File: config.mk
export PLATFORM = asap7
export DESIGN_NAME = nibble_serializer
export DESIGN_NICKNAME = d
export VERILOG_FILES = /design/src/rtl/nibble_pkg.sv /design/src/rtl/nibble_shreg.sv /design/src/rtl/nibble_serializer.sv
export SDC_FILE = /design/constraint.sdc
export NUM_CORES = 1
export LEC_CHECK = 0
export ABC_AREA = 1
export BUFFER_PORTS_ARGS = -buffer_cell BUFx2_ASAP7_75t_R
export CAP_MARGIN = 20
export CORE_MARGIN = 2
export CORE_UTILIZATION = 55
export CORNER = TC
export CTS_BUF_LIST = BUFx16f_ASAP7_75t_R
export CTS_CLUSTER_DIAMETER = 10
export DETAILED_ROUTE_END_ITERATION = 8
export GPL_ROUTABILITY_DRIVEN = 0
export PLACE_DENSITY = 0.8
export SLEW_MARGIN = 25
export SYNTH_ARGS = -nofsm -noshare
export SYNTH_HDL_FRONTEND = slang
export SYNTH_SLANG_ARGS = --single-unit
File: constraint.sdc
# times in ps, capacitances in fF
create_clock -name clk -period 315 [get_ports clk]
set_input_delay 63 -clock clk [delete_from_list [all_inputs] [get_ports clk]]
set_output_delay 63 -clock clk [all_outputs]
set_load 5 [all_outputs]
File: src/rtl/nibble_pkg.sv
// nibble_pkg
//   Shared types and defaults for the nibble serializer datapath.
//   NIBBLE_W_DEF / NIBBLES_DEF : default nibble width and nibbles per word.
//   ser_state_t                : serializer control state (IDLE, SHIFT).
//   nibble_t                   : one default-width nibble.
package nibble_pkg;

    localparam int NIBBLE_W_DEF = 4;
    localparam int NIBBLES_DEF  = 4;

    typedef enum logic {
        IDLE,
        SHIFT
    } ser_state_t;

    typedef logic [3:0] nibble_t;

endpackage

File: src/rtl/nibble_shreg.sv
// nibble_shreg
//   Loadable right-shift register that presents its lowest nibble.
//   clk    : clock, posedge
//   rst_n  : asynchronous active-low reset, clears the register
//   load   : capture din (takes priority over shift)
//   shift  : shift right by one nibble, zero-filling from the top
//   din    : word to load
//   nib    : lowest nibble of the held word
module nibble_shreg
    import nibble_pkg::*;
#(
    parameter int NIBBLE_W = NIBBLE_W_DEF,
    parameter int NIBBLES  = NIBBLES_DEF
) (
    input  logic                         clk,
    input  logic                         rst_n,
    input  logic                         load,
    input  logic                         shift,
    input  logic [NIBBLE_W*NIBBLES-1:0]  din,
    output logic [NIBBLE_W-1:0]          nib
);

    localparam int WORD_W = NIBBLE_W * NIBBLES;

    logic [WORD_W-1:0] sh;

    always_ff @(posedge clk or negedge rst_n) begin
        if (!rst_n) begin
            sh <= '0;
        end else if (load) begin
            sh <= din;
        end else if (shift) begin
            sh <= sh >> NIBBLE_W;
        end
    end

    assign nib = sh[NIBBLE_W-1:0];

endmodule

File: src/rtl/nibble_serializer.sv
// nibble_serializer
//   Accepts one word on a valid/ready input and emits it as NIBBLES nibbles,
//   least-significant first, on a valid/ready output.
//   clk       : clock, posedge
//   rst_n     : asynchronous active-low reset
//   in_data   : word to transmit
//   in_valid  : in_data valid
//   in_ready  : a word can be accepted this cycle (combinational from out_ready)
//   out_nib   : current nibble
//   out_valid : out_nib valid
//   out_ready : downstream accepts out_nib this cycle
//   out_last  : out_nib is the final nibble of its word
module nibble_serializer
    import nibble_pkg::*;
#(
    parameter int NIBBLE_W = NIBBLE_W_DEF,
    parameter int NIBBLES  = NIBBLES_DEF
) (
    input  logic                         clk,
    input  logic                         rst_n,
    input  logic [NIBBLE_W*NIBBLES-1:0]  in_data,
    input  logic                         in_valid,
    output logic                         in_ready,
    output logic [NIBBLE_W-1:0]          out_nib,
    output logic                         out_valid,
    input  logic                         out_ready,
    output logic                         out_last
);

    localparam int               CNT_W    = $clog2(NIBBLES);
    localparam logic [CNT_W-1:0] CNT_LAST = CNT_W'(NIBBLES - 1);

    ser_state_t       state;
    logic [CNT_W-1:0] cnt;
    logic             is_last;
    logic             out_fire;
    logic             in_fire;

    assign is_last  = (cnt == CNT_LAST);
    assign out_last = out_valid & is_last;
    assign out_fire = out_valid & out_ready;

    // Ready also opens while the last nibble leaves, so a new word can load
    // on the same edge with no bubble. Gated by rst_n so nothing is offered
    // while reset is held.
    assign in_ready = rst_n & ((state == IDLE) | (out_fire & is_last));
    assign in_fire  = in_valid & in_ready;

    always_ff @(posedge clk or negedge rst_n) begin
        if (!rst_n) begin
            state     <= IDLE;
            cnt       <= '0;
            out_valid <= 1'b0;
        end else if (in_fire) begin
            // Covers both a load from IDLE and a load overlapping the last
            // nibble's departure.
            state     <= SHIFT;
            cnt       <= '0;
            out_valid <= 1'b1;
        end else if (out_fire) begin
            if (is_last) begin
                state     <= IDLE;
                out_valid <= 1'b0;
            end else begin
                cnt <= cnt + 1'b1;
            end
        end
    end

    nibble_shreg #(
        .NIBBLE_W (NIBBLE_W),
        .NIBBLES  (NIBBLES)
    ) u_shreg (
        .clk   (clk),
        .rst_n (rst_n),
        .load  (in_fire),
        .shift (out_fire & ~is_last),
        .din   (in_data),
        .nib   (out_nib)
    );

endmodule

==> summary.txt, run 1 <==
Global routing
  – GR Layer Usage M2: 9.35%
  – First-pass GRT wire length: 591 um
  – GRT overflow: 0
  – Vias in the first global route: 1302
  – Most Crowded Layer GR: M2
  – M3 Resource Use GR: 8.93%
  – Largest net degree at the start of global routing: 21
  – M4 GRT Util: 1.77%
  – Total GRT Usage: 4.48%

Power
  – Pleak: 0.0166 uW
  – Tot Pwr: 490 uW
  – PD cells: 19500 nW/um2
  – VDD IR max: 5600 uV

Drt
  – Pre-antenna DRT Iters: 2
  – Initial DRC count: 22
  – Vias: 1313
  – DRT antenna net count: 0
  – DRC errors left: 0
  – WL per Instance: 1.45 um
  – Avg Vias per Cell: 5.36
  – Total routed wirelength: 356 um

STA
  – Final Skew: 1.10 ps
  – Setup slack after layout: 25.2 ps
  – Finish-stage setup viols: 0
  – Min Clock Period, post-route: 290 ps
  – Final setup TNS: 0 ps
  – Crit share post-route: 92.0%
  – Slew Limit Fails: 0
  – Slew @ Worst Pin: 138 ps
  – FMAX: 3450 MHz
  – Slew headroom: 56.8%
  – RSZ-0062 raised after global routing: no
  – Final Hold Vio Count: 0

Clock tree
  – Clock sinks: 19
  – CTS resizes: 0
  – Clk Latency, worst-skew pair: 36 ps
  – CTS H-Tree Depth: 1
  – Worst-path clk slew: 10 ps
  – Root Driver: BUFx16f
  – TritonCTS clock tree: built
  – Max clock buf depth: 2
  – Total setup buffers inserted after CTS: 0
  – CTS Hold Bufs: 0
  – Num CTS Buffers: 3

Floorplan
  – Rows: 22
  – Die area: 102 um2
  – Die height: 10.1 um
  – I/O pins: 27
  – DIE WIDTH: 10.1 um
  – Initial Util: 57.1%
  – Core area: 35.9 um2

Worst setup path
  – CP required: 252 ps
  – Crit path largest cell delay: 77 ps
  – Worst path cell trace: NOR2x2, NAND2x2, AOI21x1, BUFx2
  – Crit path DAT: 227 ps
  – CP startpoint: cnt[0]$_DFFE_PN0P_
  – Reg2Reg Depth: 7
  – Element type at the critical path end: output port
  – Reg2reg end: u_shreg.sh[2]$_DFFE_PN0P_
  – R2R Setup Slk: 39 ps
  – R2R Path Start: cnt[0]$_DFFE_PN0P_
  – Slowest-stage cell, CP: DFFASRHQNx1
  – Worst-path maximum fanout: 7
  – CP startpoint kind: register
  – Setup CP Type: register to output port

Placed design
  – PortBufs: 26
  – Setup WS pre-CTS: 38.2 ps
  – Dpl hpwl: 292 um

Synthesis
  – Avg Cell Area, Syn: 0.131 um2
  – Seq cells post-synth: 19
  – Leading area contributor after synthesis: DFFASRHQNx1
  – Cell variety after synth: 19
  – Post-Synthesis Cells: 157
  – Synth warn: 1
  – Sequential element share of the synthesized area: 35.1%
  – Synthesized area: 20.5 um2
  – Top post-synthesis cells by area: DFFASRHQNx1 35%, NAND2x1 15%, NAND3x1 13%, OAI21x1 9.7%, NAND2x2 7.8%
  – Top cell type's share of synthesized area: 35.1%

Job
  – Max-cap violations: 0

Status
  – Status: finished, final reports clean

Finish
  – Nets: 222
  – Area delta synth->final: 22.7%
  – Layout cell share with drive strength beyond 1: 25.9%
  – Ant. Diodes: 0

Worst hold path
  – Worst Hold Class: primary input to asynchronous set/reset pin
## stage by stage
| stage | hold WS [ps] | cells | utilization [%] | area, um2 |
|---|---|---|---|---|
| detailed placement | 56.8 | 241 | 67.2 | 24.1 |
| finish | 49.0 | 245 | 70.0 | 25.2 |
| global route | 51.6 | 245 | 70.0 | 25.2 |
| floorplan | 41.8 | 175 | - | 21.3 |
| CTS | 50.5 | 245 | 70.0 | 25.2 |
| global placement | 56.2 | 241 | 67.2 | 24.1 |
## worst max-delay path, delay by kind of cell, from the launching register on
kind | cells | cell delay, ps
buffers and inverters | 1 | 37
AO/OA/AOI/OAI | 1 | 28
flip-flops | 1 | 77
AND/OR/NAND/NOR | 2 | 47
## where the power goes
group          internal, uW  switching [uW]  total, uW  leakage (uW)
Clock                  66.5            29.0       95.5       0.00156
Combinational          90.3             163        254        0.0118
Sequential              120            20.1        140       0.00322
Total                   277             213        490        0.0166
## state kept, by name (all words and copies together) (netlist names)
signal / cells
u_shreg.sh: 16
state: 1
cnt: 2
## synthesized netlist by cell type (all sizes together)
cell type / instances
NAND2: 47
INV: 31
DFFASRHQN: 19
OAI21: 17
NAND3: 16
BUF: 11
NOR2: 4
OR3: 4
AO21: 2
AOI21: 2
AND2: 1
NOR3: 1
OA21: 1
TIEHI: 1
## placed cells by master (no fill, tap or decap)
cell and n:
OA21x2 1, NAND2x2 11, TIEHIx1 19, AO21x1 2, BUFx6f 1, INVx1 31
NOR3x1 1, BUFx2 26, AOI21x1 2, NOR2x2 2, NAND2x1 36, NAND3x1 16
DFFASRHQNx1 19, BUFx3 6, OR3x1 4, INVx3 1, NOR2x1 2, BUFx16f 3
AND2x2 1, OAI21x1 17
## layout make-up
cell class | count | area, um2
sequential | 19 | 7.20
tie | 19 | 0.831
clock buffer | 3 | 0.962
multi-input combinational | 95 | 10.9
clock inverter | 1 | 0.0437
fill | 192 | 10.8
timing repair buffer | 33 | 2.57
inverter | 31 | 1.39
tap | 44 | 1.28
## logic make-up (layout without fill, tap and decap cells)
group,after synthesis,in the layout,synth area share [%]
other,1,19,0.213
AND/OR/NAND/NOR,73,73,40.9
AO/OA/AOI/OAI,22,22,12.2
flip-flops,19,19,35.1
buffers and inverters,42,68,11.6
## layer usage
layer,vias up,wire length [um]
M7,-,0
M6,0,0
M5,0,17
M4,17,26
M3,58,180
M2,699,131
M1,539,-
## how the worst max path moves through the flow
stage                           endpoint  slack, ps  cells past startpoint
3_5_place_dp   u_shreg.sh[2]$_DFFE_PN0P_         38                      7
3_3_place_gp   u_shreg.sh[2]$_DFFE_PN0P_         41                      7
5_1_grt                         in_ready         20                      4
4_1_cts                         in_ready         25                      4
6_report                        in_ready         25                      4
2_1_floorplan  u_shreg.sh[0]$_DFFE_PN0P_         46                      8
Note: power is estimated with default switching activity, not from simulation.
==> run 2, diff against run 1 <==
GPL_TIMING_DRIVEN = 0   (was unset)
==> run 2 against run 1 <==
Net effect:
- sequential share of layout area fell by 0.59 points
- via count up 3.4%
- cell area grew 2.1%
- non-clock buffer count up 6
- count of clock-buffer cells in the layout did not move
- die area unchanged
- critical path type unchanged
- power up 3.6%
- setup slack worse by 1.8 ps
- utilization grew 1.5 points
- combinational power rose by 7.9%
- critical endpoint unchanged
- first-iteration DRC count is 73% higher
==> summary.txt, run 2 (synthesis results as in run 1) <==
Power
  – Psw: 217 uW (+2.2%)
  – Seq pwr share: 27.2% (-1.5 points)
  – Pleak: 0.0172 uW (+3.6%)
  – Tot Pwr: 507 uW (+3.6%)
  – Sw Ratio: 42.8% (-0.60 points)
  – Gate power share: 54.0% (+2.2 points)
  – Internal power: 290 uW (+4.7%)
  – Clk pwr share: 18.9% (-0.6 points)
  – PD cells: 19800 nW/um2 (+1.5%)
  – VDD IR max: 6870 uV (+23%)

Worst setup path
  – Setup CP Type: register to output port
  – Reg2Reg Depth: 7 (unchanged)
  – Element type at the critical path end: output port
  – R2R Setup Slk: 38 ps (about the same)
  – Crit path DAT: 229 ps (+2 ps)
  – Worst-path maximum fanout: 19 (+12)
  – Crit-path leading delay family: flip-flops
  – Worst path cell trace: NOR2x2, NAND2x2, AOI21x1, BUFx6f, BUFx3
  – Reg2reg end: u_shreg.sh[5]$_DFFE_PN0P_
  – Crit path largest cell delay: 69 ps (-8 ps)
  – R2R Path Start: cnt[0]$_DFFE_PN0P_
  – Worst Path Buf+Inv: 2 (+1)
  – CP startpoint kind: register
  – Slowest-stage cell, CP: DFFASRHQNx1
  – CP required: 252 ps (about the same)

Placed design
  – PortBufs: 25 (-3.8%)
  – Placed inst area: 24.4 um2 (+1.0%)
  – Setup WS pre-CTS: -9.59 ps (-47.8 ps)
  – Dpl hpwl: 282 um (-3.4%)

Floorplan
  – Die height: 10.1 um (unchanged)
  – Core area: 35.9 um2 (unchanged)
  – Initial Util: 57.1% (unchanged)
  – Rows: 22 (unchanged)
  – DIE WIDTH: 10.1 um (unchanged)
  – I/O pins: 27 (unchanged)
  – Die area: 102 um2 (unchanged)

Global routing
  – Largest net degree at the start of global routing: 22 (+4.8%)
  – Vias in the first global route: 1340 (+2.9%)
  – GRT overflow: 0 (unchanged)
  – Total GRT Usage: 4.65% (+0.17 points)
  – First-pass GRT wire length: 612 um (+3.6%)

Finish
  – Largest registers: u_shreg.sh x16, cnt x2, state x1
  – # fillers: 210 (+9.4%)
  – Ant. Diodes: 0 (unchanged)
  – Design Area, Final: 25.7 um2 (+2.1%)
  – Area delta synth->final: 25.3%
  – Post-layout util: 71.5% (+1.5 points)
  – Most common cell after layout, fill and taps aside: NAND2x1
  – Area occupied by multi-input gates: 10.9 um2 (unchanged)
  – Top reg by flops: u_shreg.sh
  – Nets: 228 (+2.7%)
  – Layout cell share with drive strength beyond 1: 28.5% (+2.6 points)
  – Max FFs per register: 16 (unchanged)
  – Most frequent cells in the layout: 36 x NAND2x1, 31 x BUFx2, 30 x INVx1
  – Sequential Area: 7.20 um2 (unchanged)

STA
  – Setup slack after layout: 23.4 ps (-1.75 ps)
  – Min Clock Period, post-route: 292 ps (+1.75 ps)
  – RSZ-0062 raised after global routing: no
  – Final Skew: 1.71 ps (+0.610 ps)
  – Slew @ Worst Pin: 71.7 ps (-66.5 ps)
  – Slew Limit Fails: 0 (unchanged)
  – Final Hold Vio Count: 0 (unchanged)
  – FMAX: 3430 MHz (-0.60%)
  – Crit share post-route: 92.6% (+0.56 points)
  – Finish-stage setup viols: 0 (unchanged)
  – Slew headroom: 77.6% (+21 points)
  – WHS: 31.7 ps (-17.4 ps)

Drt
  – Initial DRC count: 38 (+73%)
  – Avg Vias per Cell: 5.41 (+0.95%)
  – Total routed wirelength: 365 um (+2.5%)
  – Pre-antenna DRT Iters: 3 (+1)
  – DRC errors left: 0 (unchanged)
  – DRT antenna net count: 0 (unchanged)
  – Vias: 1358 (+3.4%)
  – WL per Instance: 1.45 um (about the same)

Clock tree
  – CTS H-Tree Depth: 1 (unchanged)
  – Worst-path clk slew: 10 ps (about the same)
  – CTS Hold Bufs: 0 (unchanged)
  – Root Driver: BUFx16f
  – Max clock buf depth: 2 (unchanged)
  – TritonCTS clock tree: built
  – Num CTS Buffers: 3 (unchanged)
  – Clk Latency, worst-skew pair: 37 ps (about the same)
  – Clock sinks: 19 (unchanged)

Status
  – Status: finished, final reports clean

Worst hold path
  – Worst Hold Class: primary input to asynchronous set/reset pin

Job
  – Max-cap violations: 0 (unchanged)
-- run 2: what timing repair did --
action                                  CTS  global route
endpoints found under the setup margin    1             1
hold endpoints to repair                  0             0
setup buffers                             3             1
resized for setup                         1             1
pin swaps                                 1             0
-- run 2: how the worst max path moves through the flow --
| stage | startpoint | end | slack (ps) | depth (start not counted) |
|---|---|---|---|---|
| 3_3_place_gp | rst_n | in_ready | -6 | 6 |
| 4_1_cts | cnt[0]$_DFFE_PN0P_ | in_ready | 1 | 6 |
| 2_1_floorplan | cnt[0]$_DFFE_PN0P_ | u_shreg.sh[0]$_DFFE_PN0P_ | 46 | 8 |
| 6_report | cnt[0]$_DFFE_PN0P_ | in_ready | 23 | 5 |
| 5_1_grt | cnt[0]$_DFFE_PN0P_ | in_ready | 19 | 5 |
| 3_5_place_dp | rst_n | in_ready | -10 | 6 |
-- run 2: layout make-up --
type | instances | area share (%)
buffer | 10 | 3.41
clock buffer | 3 | 3.75
clock inverter | 1 | 0.227
inverter | 31 | 5.39
multi-input combinational | 95 | 42.4
sequential | 19 | 28.1
tap | 44 | 5.00
tie | 19 | 3.24
timing repair buffer | 29 | 8.57
-- run 2: power by group through the flow --
stage	clock network, uW	registers [uW]	logic (uW)
global placement	0	141	260
CTS	95.9	138	275
detailed placement	0	142	263
global route	98.6	139	288
finish	95.6	138	274
floorplan	0	139	227
-- run 2: metal layers --
metal | global-route usage (%) | wire length [um] | vias up
M1 | - | - | 551
M2 | 9.70 | 140 | 737
M3 | 9.14 | 173 | 52
M4 | 1.85 | 28 | 18
M5 | 2.03 | 23 | 0
M6 | 0 | 0 | 0
M7 | 0 | 0 | -
-- run 2: metrics by stage --
| step | cells | TNS, ps |
|---|---|---|
| after floorplan | 175 | 0 |
| after global placement | 244 | -6.17 |
| after detailed placement | 244 | -9.59 |
| after CTS | 251 | 0 |
| after global routing | 251 | 0 |
| final | 251 | 0 |
==> run 3, diff against run 2 <==
==> constraint.sdc (replaced) <==
# times in ps, capacitances in fF
create_clock -name clk -period 315 [get_ports clk]
set_input_delay 15.75 -clock clk [delete_from_list [all_inputs] [get_ports clk]]
set_output_delay 15.75 -clock clk [all_outputs]
set_load 5 [all_outputs]
==> run 3 against run 2 <==
Net effect:
- die area unchanged
- wire length down 0.55%
- largest power group unchanged
- via count about the same
- flip-flop and latch count unchanged
==> summary.txt, run 3 (synthesis results as in run 1) <==
Drt
  – DRC errors left: 0 (unchanged)
  – WL per Instance: 1.46 um (+0.25%)
  – DRT antenna net count: 0 (unchanged)
  – Total routed wirelength: 363 um (-0.55%)
  – Pre-antenna DRT Iters: 3 (unchanged)
  – Vias: 1357 (-0.074%)
  – Avg Vias per Cell: 5.45 (+0.73%)
  – Initial DRC count: 23 (-39%)

Power
  – Clk pwr share: 19.3% (+0.4 points)
  – Gate power share: 52.6% (-1.4 points)
  – Internal power: 283 uW (-2.5%)
  – PD cells: 19600 nW/um2 (-0.97%)
  – Seq pwr share: 28.1% (+0.9 points)
  – Sw Ratio: 43.3% (+0.46 points)
  – Pleak: 0.0169 uW (-1.7%)
  – Psw: 216 uW (-0.65%)
  – VDD IR max: 6520 uV (-5.1%)

Global routing
  – M4 GRT Util: 1.93% (+0.081 points)
  – GR Layer Usage M2: 9.52% (-0.18 points)
  – M3 Resource Use GR: 9.17% (+0.031 points)
  – Largest net degree at the start of global routing: 22 (unchanged)
  – GRT overflow: 0 (unchanged)
  – Vias in the first global route: 1340 (unchanged)
  – First-pass GRT wire length: 609 um (-0.49%)
  – Total GRT Usage: 4.62% (-0.028 points)
  – Most Crowded Layer GR: M2

Floorplan
  – I/O pins: 27 (unchanged)
  – DIE WIDTH: 10.1 um (unchanged)
  – Die area: 102 um2 (unchanged)
  – Die height: 10.1 um (unchanged)
  – Core area: 35.9 um2 (unchanged)
  – Rows: 22 (unchanged)
  – Initial Util: 57.1% (unchanged)

Clock tree
  – Total setup buffers inserted after CTS: 0 (-3)
  – CTS Hold Bufs: 1 (+1)
  – CTS H-Tree Depth: 1 (unchanged)
  – TritonCTS clock tree: built
  – Clock sinks: 19 (unchanged)
  – Worst-path clk slew: 10 ps (about the same)
  – Num CTS Buffers: 3 (unchanged)
  – Max clock buf depth: 2 (unchanged)
  – Root Driver: BUFx16f
  – CTS resizes: 0 (-1)
  – Clk Latency, worst-skew pair: 37 ps (about the same)

STA
  – RSZ-0062 raised after global routing: no
  – Finish-stage setup viols: 0 (unchanged)
  – Final Skew: 1.73 ps (+0.0163 ps)
  – Slew Limit Fails: 0 (unchanged)
  – Final Hold Vio Count: 0 (unchanged)
  – Final setup TNS: 0 ps (unchanged)
  – Min Clock Period, post-route: 294 ps (+2.44 ps)
  – Crit share post-route: 93.3% (+0.77 points)
  – FMAX: 3400 MHz (-0.83%)
  – Slew headroom: 70.2% (-7.4 points)
  – Setup slack after layout: 21.0 ps (-2.44 ps)
  – Slew @ Worst Pin: 95.4 ps (+23.7 ps)

Worst setup path
  – Reg2reg end: u_shreg.sh[5]$_DFFE_PN0P_
  – Slowest-stage cell, CP: DFFASRHQNx1
  – Crit path DAT: 278 ps (+50 ps)
  – CP startpoint kind: register
  – Reg2Reg Depth: 8 (+1)
  – Crit path largest cell delay: 77 ps (+8 ps)
  – R2R Path Start: cnt[0]$_DFFE_PN0P_
  – Worst Path Buf+Inv: 3 (+1)
  – Element type at the critical path end: output port
  – Worst path cell trace: NOR2x2, NAND2x2, AOI21x1, BUFx6f, BUFx4f, BUFx2
  – Setup CP Type: register to output port
  – Crit-path leading delay family: buffers and inverters
  – Worst-path maximum fanout: 10 (-9)
  – R2R Setup Slk: 25 ps (-13 ps)
  – CP required: 299 ps (+47 ps)

Placed design
  – Dpl hpwl: 282 um (unchanged)
  – Setup WS pre-CTS: 27.0 ps (+36.6 ps)
  – PortBufs: 25 (unchanged)

Finish
  – Nets: 226 (-0.88%)
  – Most frequent cells in the layout: 36 x NAND2x1, 34 x BUFx2, 30 x INVx1
  – Ant. Diodes: 0 (unchanged)
  – Top reg by flops: u_shreg.sh
  – Area delta synth->final: 24.3%
  – Largest registers: u_shreg.sh x16, cnt x2, state x1
  – Most common cell after layout, fill and taps aside: NAND2x1
  – Max FFs per register: 16 (unchanged)
  – Layout cell share with drive strength beyond 1: 27.8% (-0.70 points)

Job
  – Max-cap violations: 0 (unchanged)

Status
  – Status: finished, final reports clean

Worst hold path
  – Worst Hold Class: primary input to register
  – Hold Path Depth: 3
  – Hold endpoint: u_shreg.sh[13]$_DFFE_PN0P_
  – Hold path start: in_data[13]
-- run 3: changes by cell type in the layout (fill, tap and decap cells not counted) --
cell	change
BUFx2	+3
BUFx4f	+1
BUFx3	-6
-- run 3: worst register-to-register path, stage by stage (launching register included) --
cell and delay [ps]:
DFFASRHQNx1 75, NOR2x2 35, NAND2x2 19, AOI21x1 13
BUFx6f 27, AOI21x1 35, BUFx6f 35, NAND2x1 18
NAND2x2 15
-- run 3: layout make-up --
class	count	area, um2
fillers	213	10.4
well taps	44	1.28
clock inverters	1	0.0583
clock buffers	3	0.962
repair buffers	26	1.90
inverters	31	1.39
plain buffers	11	0.991
flip-flops and latches	19	7.20
multi-input cells	95	10.9
tie cells	19	0.831
-- run 3: worst max path at each step --
| stage | start | endpoint | slack [ps] | cells after the start |
|---|---|---|---|---|
| 2_1_floorplan | cnt[0]$_DFFE_PN0P_ | u_shreg.sh[0]$_DFFE_PN0P_ | 46 | 8 |
| 3_3_place_gp | cnt[0]$_DFFE_PN0P_ | u_shreg.sh[6]$_DFFE_PN0P_ | 33 | 8 |
| 3_5_place_dp | cnt[0]$_DFFE_PN0P_ | u_shreg.sh[5]$_DFFE_PN0P_ | 27 | 8 |
| 4_1_cts | cnt[0]$_DFFE_PN0P_ | in_ready | 22 | 6 |
| 5_1_grt | cnt[0]$_DFFE_PN0P_ | in_ready | 14 | 6 |
| 6_report | cnt[0]$_DFFE_PN0P_ | in_ready | 21 | 6 |
-- run 3: per-stage QoR --
stage	hold WS [ps]	total power [uW]	std cells	instance area (um2)	util, %
after floorplan	-5.41	366	175	21.3	-
after global placement	32.8	400	244	24.4	67.9
after detailed placement	33.1	405	244	24.4	67.9
after CTS	6.58	501	249	25.5	70.9
after global routing	7.46	516	249	25.5	70.9
final	6.51	499	249	25.5	70.9
-- run 3: power groups by stage --
| stage | Clock [uW] | Sequential (uW) | Combinational (uW) |
|---|---|---|---|
| 2_1_floorplan | 0 | 139 | 227 |
| 3_3_place_gp | 0 | 141 | 260 |
| 3_5_place_dp | 0 | 142 | 263 |
| 4_1_cts | 95.9 | 141 | 265 |
| 5_1_grt | 98.6 | 142 | 276 |
| 6_report | 96.1 | 140 | 262 |
-- run 3: per-layer routing --
| layer | up-vias | wire [um] |
|---|---|---|
| M1 | 547 | - |
| M5 | 0 | 20 |
| M7 | - | 0 |
| M6 | 0 | 0 |
| M4 | 18 | 29 |
| M3 | 58 | 174 |
| M2 | 734 | 138 |
